**src/rtl/shift_engine.sv**
```systemverilog
`default_nettype none
// ============================================================================
// Module      : shift_engine
// Description : Frame shift engine for the SPI controller datapath.
//               A WIDTH-bit word is loaded via a valid/ready handshake and
//               shifted out one bit per strobe (MSB- or LSB-first). Received
//               bits fill the vacated positions. The finished word is
//               presented on o_data with a one-cycle o_data_valid pulse.
// Ports       : i_clk, i_rst          clock, synchronous active-high reset
//               i_load_valid/o_load_ready/i_load_data/i_lsb_first  load side
//               i_shift_en, i_serial   bit strobe and received bit
//               i_abort                abandon the frame in flight
//               o_serial               registered transmit bit
//               o_data, o_data_valid   received word and its update pulse
//               o_busy, o_bit_count    frame status
// Revision    : 1.0  initial release
// ============================================================================
module shift_engine #(
    parameter int   WIDTH      = 8,
    parameter logic IDLE_LEVEL = 1'b0
) (
    input  logic                       i_clk,
    input  logic                       i_rst,
    input  logic                       i_load_valid,
    output logic                       o_load_ready,
    input  logic [WIDTH-1:0]           i_load_data,
    input  logic                       i_lsb_first,
    input  logic                       i_shift_en,
    input  logic                       i_serial,
    input  logic                       i_abort,
    output logic                       o_serial,
    output logic [WIDTH-1:0]           o_data,
    output logic                       o_data_valid,
    output logic                       o_busy,
    output logic [$clog2(WIDTH+1)-1:0] o_bit_count
);

    localparam int                c_cnt_w = $clog2(WIDTH + 1);
    localparam logic [c_cnt_w-1:0] c_last  = c_cnt_w'(WIDTH - 1);
    localparam logic [c_cnt_w-1:0] c_one   = c_cnt_w'(1);

    typedef enum logic [0:0] {
        S_IDLE  = 1'b0,
        S_SHIFT = 1'b1
    } state_t;

    state_t               r_state,  w_state_nxt;
    logic [WIDTH-1:0]     r_sr,     w_sr_nxt;
    logic                 r_lsb,    w_lsb_nxt;
    logic [c_cnt_w-1:0]   r_count,  w_count_nxt;
    logic                 r_serial, w_serial_nxt;
    logic [WIDTH-1:0]     r_data,   w_data_nxt;
    logic                 r_valid,  w_valid_nxt;

    // Shift register contents after one strobe in the latched direction.
    logic [WIDTH-1:0]     w_shifted;
    // Bit that reaches the output end after this strobe.
    logic                 w_next_out;

    always_comb begin
        if (r_lsb) begin
            w_shifted  = {i_serial, r_sr[WIDTH-1:1]};
            w_next_out = r_sr[1];
        end else begin
            w_shifted  = {r_sr[WIDTH-2:0], i_serial};
            w_next_out = r_sr[WIDTH-2];
        end
    end

    always_comb begin
        w_state_nxt  = r_state;
        w_sr_nxt     = r_sr;
        w_lsb_nxt    = r_lsb;
        w_count_nxt  = r_count;
        w_serial_nxt = r_serial;
        w_data_nxt   = r_data;
        w_valid_nxt  = 1'b0;

        case (r_state)
            S_IDLE: begin
                if (i_load_valid) begin
                    w_state_nxt  = S_SHIFT;
                    w_sr_nxt     = i_load_data;
                    w_lsb_nxt    = i_lsb_first;
                    w_count_nxt  = '0;
                    w_serial_nxt = i_lsb_first ? i_load_data[0] : i_load_data[WIDTH-1];
                end
            end
            S_SHIFT: begin
                // Abort has priority, including over the final strobe.
                if (i_abort) begin
                    w_state_nxt  = S_IDLE;
                    w_count_nxt  = '0;
                    w_serial_nxt = IDLE_LEVEL;
                end else if (i_shift_en) begin
                    w_sr_nxt = w_shifted;
                    if (r_count == c_last) begin
                        w_state_nxt  = S_IDLE;
                        w_count_nxt  = '0;
                        w_serial_nxt = IDLE_LEVEL;
                        w_data_nxt   = w_shifted;
                        w_valid_nxt  = 1'b1;
                    end else begin
                        w_count_nxt  = r_count + c_one;
                        w_serial_nxt = w_next_out;
                    end
                end
            end
            default: begin
                w_state_nxt  = S_IDLE;
                w_count_nxt  = '0;
                w_serial_nxt = IDLE_LEVEL;
            end
        endcase
    end

    always_ff @(posedge i_clk) begin
        if (i_rst) begin
            r_state  <= S_IDLE;
            r_sr     <= '0;
            r_lsb    <= 1'b0;
            r_count  <= '0;
            r_serial <= IDLE_LEVEL;
            r_data   <= '0;
            r_valid  <= 1'b0;
        end else begin
            r_state  <= w_state_nxt;
            r_sr     <= w_sr_nxt;
            r_lsb    <= w_lsb_nxt;
            r_count  <= w_count_nxt;
            r_serial <= w_serial_nxt;
            r_data   <= w_data_nxt;
            r_valid  <= w_valid_nxt;
        end
    end

    assign o_load_ready = (r_state == S_IDLE);
    assign o_busy       = (r_state == S_SHIFT);
    assign o_serial     = r_serial;
    assign o_data       = r_data;
    assign o_data_valid = r_valid;
    assign o_bit_count  = r_count;

endmodule
`default_nettype wire

```
**config.mk**
```make
export PLATFORM = ihp-sg13g2
export DESIGN_NAME = shift_engine
export DESIGN_NICKNAME = d
export VERILOG_FILES = /design/src/rtl/shift_engine.sv
export SDC_FILE = /design/constraint.sdc
export NUM_CORES = 1
export LEC_CHECK = 0
export ABC_AREA = 1
export BUFFER_PORTS_ARGS = -buffer_cell sg13g2_buf_2
export CORE_UTILIZATION = 35
export DETAILED_ROUTE_END_ITERATION = 10
export PLACE_DENSITY_LB_ADDON = 0.1
export SYNTH_ARGS = -nofsm -noshare
export SYNTH_HDL_FRONTEND = slang
export SYNTH_SLANG_ARGS = --single-unit
export TNS_END_PERCENT = 50
```
**constraint.sdc**
```tcl
create_clock -name i_clk -period 0.95 [get_ports i_clk]
set_input_delay 0 -clock i_clk [delete_from_list [all_inputs] [get_ports i_clk]]
set_output_delay 0 -clock i_clk [all_outputs]
set_load 0.03 [all_outputs]
```
==> impl_summary.txt, run 1 <==
----------------------------------------------------
[Floorplan]
  Count of pins on the block boundary ... 31
  Area enclosed by the die boundary ... 0.01426 sq mm
  Die W ... 119.4 um
  Chip Height ... 119.4 um
  Standard-cell row count ... 21
  Number of tap cells added at floorplan ... 0
  Starting density of the core ... a little under two fifths
  Floorplan core area ... 0.006668 sq mm

[Place]
  HPWL Detailed ... 3803 um
  Last weighted congestion value of the routability-driven placer ... 0.4955
  Setup slack at placement ... 0.06553 ns
  Number of buffers added on ports ... 30

[Timing]
  Post-layout min period ... between 0.8 and 0.9 ns
  Final setup vio count ... 0
  Final clock skew ... roughly 0.006 ns
  Final number of max-transition violations ... 0
  Accumulated negative setup slack ... 0 ns
  Final hold violation count ... 0
  Max_slew headroom ... between 90% and 100%
  Number of max-fanout violations in the final report ... 0
  Setup repair after global routing missed its margin ... false
  Hold Slack ... 0.01016 ns
  Actual transition at the worst max-transition pin ... 0.2048 ns
  Post-route clock period utilization ... 87.89%
  Crit path setup slack, layout ... 0.1150 ns
  Highest achievable clock rate ... between 1000 and 1500 MHz

[Detailed routing]
  Residual DRC ... 0
  Drt pass-1 iters ... 4
  Number of vias per cell ... 4.829
  Average wire per standard cell ... between 15 and 20 um
  Number of DRC violations after detailed-routing iteration 0 ... 23
  Metal3 wirelength from detailed routing ... 2051 um
  Post-route Metal2 wirelength ... 2570 um
  Vias ... between 1,000 and 1,500
  Wirelength, routed ... about 4700 um
  Metal4 wire len ... 42 um
  Post-DRT Antenna Nets ... 0

[GRT]
  Metal3 global-route usage ... 7.924%
  Grt peak-use layer ... Metal2
  Metal4 track demand over resource in global routing ... 0%
  Largest net degree at the start of global routing ... 9
  Initial antenna violation count ... 0
  Metal2 Use GR ... ~12%
  Number of global-route vias before repair ... 1,322
  Global route overflow ... 0
  Global-route wire length before repair ... roughly 7700 um
  All-layer global routing usage ... about 4.9%

[Power]
  P_leak ... 230.2 nW
  Total power ... 2.111 mW
  Power per cell area ... 687.8 mW/mm^2
  IR drop worst, VDD ... 5.487 mV

[Min path]
  Class of the tightest hold or removal check ... input port to register
  Hold endpoint ... o_data_valid
  Hold path start ... i_shift_en
  Hold path cells ... 3

[Synthesis]
  Cell type contributing the most total cell area after synthesis ... dfrbpq_1
  Warning count from the yosys run ... 1
  Sequential area share after synthesis ... 47.13%
  Area contributors post-synth ... dfrbpq_1 (47%), nor2_1 (12%), nand2_1 (11%)
  Share of the synthesized area in the top cell type ... between 40% and 50%
  Distinct cell type count after synthesis ... 18
  Number of standard cells after synthesis ... 186
  Post-synthesis cell area ... 0.002495 sq mm
  Register bit count reported by yosys ... 24
  Post-Synthesis Mean Instance Area ... 13.41 sq um

[Critical path]
  Depth of the worst register-to-register path ... 6
  Worst setup slack for register-to-register paths ... 0.12 ns
  Worst reg2reg path startpoint ... r_lsb
  Sort of element at the end of the critical path ... output pin
  Endpoint of the worst register-to-register path ... r_sr[1]
  Startpoint class of the critical path ... register
  Endpoint arrival time on the critical path ... 0.84 ns
  Worst Path Required ... 0.95 ns
  Worst-path maximum fanout ... 7
  Category of the most critical setup path ... register to output pin

[Clock network]
  Clock latency on the worst-skew pair ... 0.19 ns
  CTS tree ... built
  Maximum clock insertion buffer count ... 2
  Clk sinks ... 24
  Clock transition at the registers of the reported paths ... ~0.05 ns
  CTS Root Cell ... buf_4
  Clock buffer count from CTS ... 5
  Htree depth ... 2

[Finish]
  Share of cells above drive strength 1 ... 23.51%
  Final Core Density ... 46.04%
  Count of inserted antenna diode cells ... 0
  Fill cell instance count of the final layout ... 446
  Layout net count ... 268
  Synthesis-to-finish area growth ... 23.05%

[Run status]
  Status ... complete, no violations

[Flow run]
  Maximum Capacitance Violations ... 0

----------------------------------------------------
## synthesized netlist by cell type, drive strengths merged
library cell and instances:
nor2 45, nand2 42, dfrbpq 24, inv 18
o21ai 14, a21oi 11, nand3 11, nand2b 8
nor2b 5, buf 4, nor3 3, tiehi 1
## logic make-up (layout without fill, tap and decap cells)
logic type,after synthesis,after routing,synth area share [%]
other,1,24,0.2909
DFF,24,24,47.13
AOI/OAI and AO/OA,25,25,9.091
buffers and inverters,22,64,6.327
and+or+nand+nor,114,114,37.16
## cell usage in the layout, fill, tap and decap left out, types with 8 or more instances in the layout
cell | Yosys | routed
nor2_1 | 40 | 40
nand2_1 | 37 | 36
buf_2 | 3 | 33
tiehi | 1 | 24
dfrbpq_1 | 24 | 21
inv_1 | 15 | 15
o21ai_1 | 14 | 14
nand3_1 | 11 | 11
a21oi_1 | 11 | 11
nand2b_1 | 8 | 8
## area by class of cell
| type | count | area, sq um | share of cell area (%) |
|---|---|---|---|
| tie | 24 | 174.2 | 5.674 |
| sequential | 24 | 1181 | 38.48 |
| inverter | 18 | 107.1 | 3.487 |
| clock buffer | 5 | 72.58 | 2.364 |
| multi-input combinational | 139 | 1161 | 37.83 |
| timing repair buffer | 41 | 373.8 | 12.17 |
## critical path, cell delays in order (launching register included)
cell,delay [ns]
dfrbpq_2,0.22
inv_2,0.05
buf_2,0.12
buf_1,0.12
buf_2,0.13
## routing by layer
layer   vias to the layer above  part of all wire (%)
Metal2                      492                    55
Metal3                        6                    44
Metal5                        -                     0
Metal4                        0                  0.90
Metal1                      714                     -
## registers in the layout (all words and copies together) (netlist names)
name	cells
o_bit_count	4
o_busy	1
o_data	8
o_data_valid	1
o_serial	1
r_lsb	1
r_sr	8
## report_power, final
group          internal, mW  total, mW  switching (mW)
Clock                 0.194      0.407           0.212
Sequential             1.42       1.44          0.0222
Combinational        0.0967      0.261           0.164
## worst max path at each step
stage	startpoint	to	slack (ns)	depth (start not counted)
floorplan	o_busy	r_sr[1]	0.05	5
global placement	o_bit_count[0]	o_data[1]	0.05	6
detailed placement	o_bit_count[1]	o_data[5]	0.07	6
CTS	o_bit_count[1]	o_data[5]	0.04	6
global route	o_bit_count[2]	o_data[6]	0.005	5
finish	o_busy	o_load_ready	0.12	4
## metrics by stage
step,instance area [sq um],cells
floorplan,2662,209
global placement,2954,243
detailed placement,2954,243
CTS,3043,249
global route,3070,251
finish,3070,251
## what timing repair did
| action | CTS | global route |
|---|---|---|
| setup endpoints to repair | 0 | 16 |
| endpoints found under the hold margin | 2 | 0 |
| gates resized for setup | 0 | 5 |
| hold buffers | 1 | 0 |
| setup buffers | 0 | 2 |
Power figures use the tool's default switching activity.
==> inputs of run 2 (changes only) <==
==> constraint.sdc (replaced) <==
create_clock -name i_clk -period 0.8 [get_ports i_clk]
set_input_delay 0 -clock i_clk [delete_from_list [all_inputs] [get_ports i_clk]]
set_output_delay 0 -clock i_clk [all_outputs]
set_load 0.03 [all_outputs]
==> run 2 against run 1 <==
  * The run now ends with negative setup slack unresolved
  * Global-route usage grew 0.058 points
  * Combinational power up 38%
  * Critical path type is now register to register
  * Final area increased by 7.7%
  * Via count up 5.5%
  * Sequential power increased by 19%
  * Flip-flop and latch count is the same
  * Hold slack improved by 0.022 ns
  * Clock-buffer cell count is 3 higher
  * Highest routed layer unchanged
  * Register-to-register slack got worse by 0.14 ns
  * Die area stayed put
  * Largest power group unchanged
==> impl_summary.txt, run 2 (synthesis gave the netlist of run 1 again) <==
----------------------------------------------------
[Run status]
  Status ... complete, but fails checks
  Violations in the final reports ... negative setup slack

[Finish]
  Share of cells above drive strength 1 ... 26.12%
  Synthesis-to-finish area growth ... 32.51%
  Final Core Density ... 49.58%
  Count of inserted antenna diode cells ... 0
  Commonest non-fill, non-tap cells in the layout ... nand2_1 (36), nor2_1 (36), buf_2 (31)
  Layout net count ... about 280
  Fill cell instance count of the final layout ... ~440

[Timing]
  Final setup vio count ... 16
  Final number of max-transition violations ... 0
  Hold Slack ... ~0.032 ns
  Final hold violation count ... 0
  Accumulated negative setup slack ... -0.2125 ns
  Number of max-fanout violations in the final report ... 0
  Highest achievable clock rate ... 1215 MHz
  Max_slew headroom ... 92.67%
  Post-route clock period utilization ... 102.9%
  Setup repair after global routing missed its margin ... true
  Crit path setup slack, layout ... -0.02336 ns
  Post-layout min period ... 0.8234 ns
  Actual transition at the worst max-transition pin ... 0.1837 ns
  Final clock skew ... about 0.0073 ns

[Floorplan]
  Floorplan core area ... 0.006668 sq mm
  Area enclosed by the die boundary ... 0.01426 sq mm
  Die W ... 119.4 um
  Starting density of the core ... 37.41%
  Standard-cell row count ... 21
  Chip Height ... 119.4 um
  Number of tap cells added at floorplan ... 0
  Count of pins on the block boundary ... 31

[Clock network]
  Clk sinks ... 24
  Clock transition at the registers of the reported paths ... 0.04 ns
  Clock latency on the worst-skew pair ... roughly 0.2 ns
  Clock buffer count from CTS ... 5
  Maximum clock insertion buffer count ... 2
  CTS tree ... built
  CTS Root Cell ... buf_4
  Htree depth ... 2

[Critical path]
  Master of the slowest instance on the critical path ... dfrbpq_2
  Worst Path Required ... 0.88 ns
  Cell family with most CP delay ... simple AND/OR/NAND/NOR gates
  Endpoint arrival time on the critical path ... 0.90 ns
  Category of the most critical setup path ... register to register
  CP max stage delay ... 0.23 ns
  Startpoint class of the critical path ... register
  Count of buffer and inverter cells on the critical path ... 1
  Crit path cell chain ... inv_4 > nor2_2 > nand2_2 > nand2_2 > o21ai_1 > nor2_2
  Worst-path maximum fanout ... 8
  Sort of element at the end of the critical path ... register

[Power]
  P_leak ... 218.7 nW
  IR drop worst, VDD ... roughly 7.8 mV
  Total power ... 2.607 mW
  Power per cell area ... slightly below 800 mW/mm^2

[Detailed routing]
  Drt pass-1 iters ... 4
  Number of DRC violations after detailed-routing iteration 0 ... 46
  Vias ... 1,279
  Post-DRT Antenna Nets ... 0
  Wirelength, routed ... 4824 um
  Number of vias per cell ... 4.772
  Residual DRC ... 0
  Average wire per standard cell ... approximately 18 um

[GRT]
  Global route overflow ... 0
  Global-route wire length before repair ... between 7000 and 8000 um
  Initial antenna violation count ... 0
  All-layer global routing usage ... 4.931%
  Number of global-route vias before repair ... 1,409
  Largest net degree at the start of global routing ... 9

[Place]
  HPWL Detailed ... 3873 um
  Number of buffers added on ports ... 30
  Setup slack at placement ... -0.01398 ns
  Last weighted congestion value of the routability-driven placer ... about 0.47

[Flow run]
  Maximum Capacitance Violations ... 0

[Min path]
  Class of the tightest hold or removal check ... input port to register

----------------------------------------------------
==> run 2: repair_timing <==
| item | in CTS | in global routing |
|---|---|---|
| setup endpoints to repair | 8 | 22 |
| hold endpoints to repair | 2 | 0 |
| setup buffers | 0 | 0 |
| hold buffers | 2 | 0 |
| pin swaps | 0 | 9 |
| gates cloned | 0 | 0 |
| resized for setup | 1 | 11 |
==> run 2: final cells by class <==
| class | instances | area (sq um) | share of cell area [%] |
|---|---|---|---|
| Clock buffer | 8 | 94.35 | 2.854 |
| Timing Repair Buffer | 55 | 546.1 | 16.52 |
| Multi-Input combinational cell | 139 | 1198 | 36.22 |
| Inverter | 18 | 110.7 | 3.348 |
| Tie cell | 24 | 174.2 | 5.269 |
| Sequential cell | 24 | 1183 | 35.78 |
==> run 2: final timing paths <==
check / cells after the start / endpoint / start / slack [ns]
max: 6 / r_sr[0] / o_busy / -0.02
min: 4 / o_bit_count[1] / i_rst / 0.03
max reg2reg: 6 / r_sr[0] / o_busy / -0.02
min reg2reg: 2 / o_data[2] / o_data[2] / 0.31
==> run 2: worst min-delay path: stages <==
cell     delay [ns]
buf_2          0.06
a21oi_1        0.05
o21ai_1        0.05
nor2_1         0.03
==> run 2: stage by stage <==
step	cell area, sq um	std cells
floorplan	2673	209
CTS	3259	268
finish	3306	268
global route	3306	268
global placement	3128	258
detailed placement	3128	258
==> run 2: power breakdown <==
| group | switching, mW | internal (mW) | total (mW) |
|---|---|---|---|
| clock | 0.262 | 0.273 | 0.535 |
| sequential | 0.0244 | 1.69 | 1.71 |
| combinational | 0.214 | 0.146 | 0.360 |
==> run 2: layer usage <==
metal | global-route usage, % | up-vias | share of wire, % | wire (um)
Metal1 | - | 742 | - | -
Metal2 | 11.32 | 531 | 53 | 2562
Metal3 | 8.684 | 6 | 46 | 2240
Metal4 | 0 | 0 | 0.44 | 21
Metal5 | 0 | - | 0 | 0
==> inputs of run 3 (changes only) <==
--- a/config.mk
+++ b/config.mk
@@ -8,8 +8,9 @@
 export ABC_AREA = 1
 export BUFFER_PORTS_ARGS = -buffer_cell sg13g2_buf_2
 export CORE_UTILIZATION = 35
+export CTS_CLUSTER_SIZE = 5
 export DETAILED_ROUTE_END_ITERATION = 10
-export PLACE_DENSITY_LB_ADDON = 0.1
+export RECOVER_POWER = 100
 export SYNTH_ARGS = -nofsm -noshare
 export SYNTH_HDL_FRONTEND = slang
 export SYNTH_SLANG_ARGS = --single-unit
==> run 3 against run 2 <==
  * The run still ends with negative setup slack unresolved
  * Final cell count rose by 0.75%
  * Core utilization is 0.24 points lower
  * Combinational power is essentially flat
  * Total power rose by 0.25%
  * Clock power increased by 1%
  * Highest routed layer unchanged
  * Sequential power barely moved
  * Critical endpoint is now o_data[2]
  * Wire length rose by 0.73%
  * Clock skew up 0.0023 ns
  * Maximum frequency is 3.4% lower
==> impl_summary.txt, run 3 (synthesis gave the netlist of run 1 again) <==
----------------------------------------------------
[Critical path]
  Category of the most critical setup path ... register to register
  Master of the slowest instance on the critical path ... dfrbpq_2
  Endpoint arrival time on the critical path ... a little over 0.9 ns
  Worst-path maximum fanout ... 8
  Worst Path Required ... 0.87 ns
  Startpoint class of the critical path ... register
  CP max stage delay ... around 0.24 ns
  Crit path cell chain ... inv_4 > nor2_2 > nand2_2 > nor2_2 > nor2_2 > nor2_2
  Sort of element at the end of the critical path ... register
  Cell mode on critical path ... nor2_2

[Detailed routing]
  Drt pass-1 iters ... 4
  Vias ... 1,319
  Wirelength, routed ... between 4000 and 5000 um
  Number of DRC violations after detailed-routing iteration 0 ... 59
  Average wire per standard cell ... 18.00 um
  Residual DRC ... 0
  Post-DRT Antenna Nets ... 0
  Number of vias per cell ... 4.885

[Power]
  Flop pwr share ... 65.6%
  IR drop worst, VDD ... 3.973 mV
  Power per cell area ... 794.5 mW/mm^2
  P_leak ... about 220 nW
  Switching part of the total ... 19.23%
  P_int ... 2.111 mW
  Comb power frac ... between 10% and 20%
  Power share of the clock group ... 20.7%
  Switching power total ... a little over 500 uW

[Clock network]
  Htree depth ... 2
  Clock transition at the registers of the reported paths ... 0.05 ns
  Clock buffer count from CTS ... 5
  Maximum clock insertion buffer count ... 2
  Clock latency on the worst-skew pair ... roughly 0.2 ns
  Clk sinks ... 24
  CTS Root Cell ... buf_4
  CTS tree ... built

[Timing]
  Actual transition at the worst max-transition pin ... 0.1808 ns
  Final number of max-transition violations ... 0
  Final setup vio count ... 14
  Max_slew headroom ... 92.79%
  Number of max-fanout violations in the final report ... 0
  Final hold violation count ... 0
  Final clock skew ... 0.009555 ns
  Post-layout min period ... 0.8523 ns
  Hold Slack ... 0.02750 ns
  Highest achievable clock rate ... 1173 MHz
  Post-route clock period utilization ... 106.5%
  Crit path setup slack, layout ... -0.05226 ns
  Setup repair after global routing missed its margin ... true

[Floorplan]
  Count of pins on the block boundary ... 31
  Floorplan core area ... 0.006668 sq mm
  Standard-cell row count ... 21
  Die W ... ~120 um
  Number of tap cells added at floorplan ... 0
  Area enclosed by the die boundary ... roughly 0.014 sq mm
  Chip Height ... 119.4 um
  Starting density of the core ... 37.41%

[Finish]
  Count of inserted antenna diode cells ... 0
  Final Core Density ... 49.33%
  Share of cells above drive strength 1 ... 24.07%
  Layout net count ... 284
  Leading cell type in the layout, fill and taps excluded ... nor2_1
  Synthesis-to-finish area growth ... 31.85%
  Commonest non-fill, non-tap cells in the layout ... nor2_1 (37), nand2_1 (36), buf_1 (28)

[Run status]
  Violations in the final reports ... negative setup slack
  Status ... complete, but fails checks

[Place]
  HPWL Detailed ... ~3800 um
  Last weighted congestion value of the routability-driven placer ... 0.4556
  Number of buffers added on ports ... 30

[GRT]
  All-layer global routing usage ... around 5.0%
  Global-route wire length before repair ... 7948 um
  Global route overflow ... 0
  Initial antenna violation count ... 0
  Largest net degree at the start of global routing ... 9
  Number of global-route vias before repair ... about 1,400

[Flow run]
  Maximum Capacitance Violations ... 0

[Min path]
  Class of the tightest hold or removal check ... input port to register

----------------------------------------------------
## run 3: layer usage
layer | global-route usage, % | up-vias | routed length [um]
Metal1 | - | 746 | -
Metal2 | 12.75 | 553 | 2753
Metal3 | 7.899 | 20 | 2034
Metal4 | 0 | 0 | 71
Metal5 | 0 | - | 0
## run 3: repair_timing
| action | 4_1_cts | 5_1_grt |
|---|---|---|
| endpoints found under the hold margin | 2 | 0 |
| setup buffers | 5 | 1 |
| pin swaps | 6 | 6 |
| hold buffers | 1 | 0 |
| resized for setup | 2 | 12 |
| setup endpoints to repair | 18 | 24 |
## run 3: per-stage QoR
step | area [sq um] | instances | setup WS, ns | total power [mW] | TNS (ns)
2_1_floorplan | 2673 | 209 | -0.01484 | 1.949 | -0.1441
3_3_place_gp | 3099 | 255 | -0.04227 | 2.069 | -0.09145
3_5_place_dp | 3099 | 255 | -0.01429 | 2.069 | -0.06985
4_1_cts | 3251 | 269 | -0.02942 | 2.620 | -0.1710
5_1_grt | 3290 | 270 | -0.1093 | 2.733 | -1.737
6_report | 3290 | 270 | -0.05226 | 2.614 | -0.4246
## run 3: final timing paths
kind                         end       from  slack (ns)  cells past startpoint
setup / recovery       o_data[2]     o_busy       -0.05                      6
hold / removal    o_bit_count[3]      i_rst        0.03                      4
setup reg to reg       o_data[2]     o_busy       -0.05                      6
hold reg to reg        o_data[5]  o_data[5]        0.30                      2
## run 3: layout make-up
cell class                 instances  area (sq um)
multi-input combinational        139          1190
clock buffer                       8         94.35
timing repair buffer              57         533.4
fill                             428          3378
sequential                        24          1185
inverter                          18         112.5
tie                               24         174.2
## run 3: power by group through the flow
stage | clock network (mW) | registers (mW) | logic (mW)
2_1_floorplan | 0 | 1.74 | 0.212
3_5_place_dp | 0 | 1.73 | 0.336
3_3_place_gp | 0 | 1.73 | 0.336
5_1_grt | 0.611 | 1.72 | 0.408
4_1_cts | 0.562 | 1.71 | 0.346
6_report | 0.541 | 1.71 | 0.359
## run 3: worst max-delay path: cells and delay by family, from the launching register on
family                 cells  cell delay, ns
flip-flops                 1            0.24
AND/OR/NAND/NOR            5            0.45
buffers and inverters      1            0.04
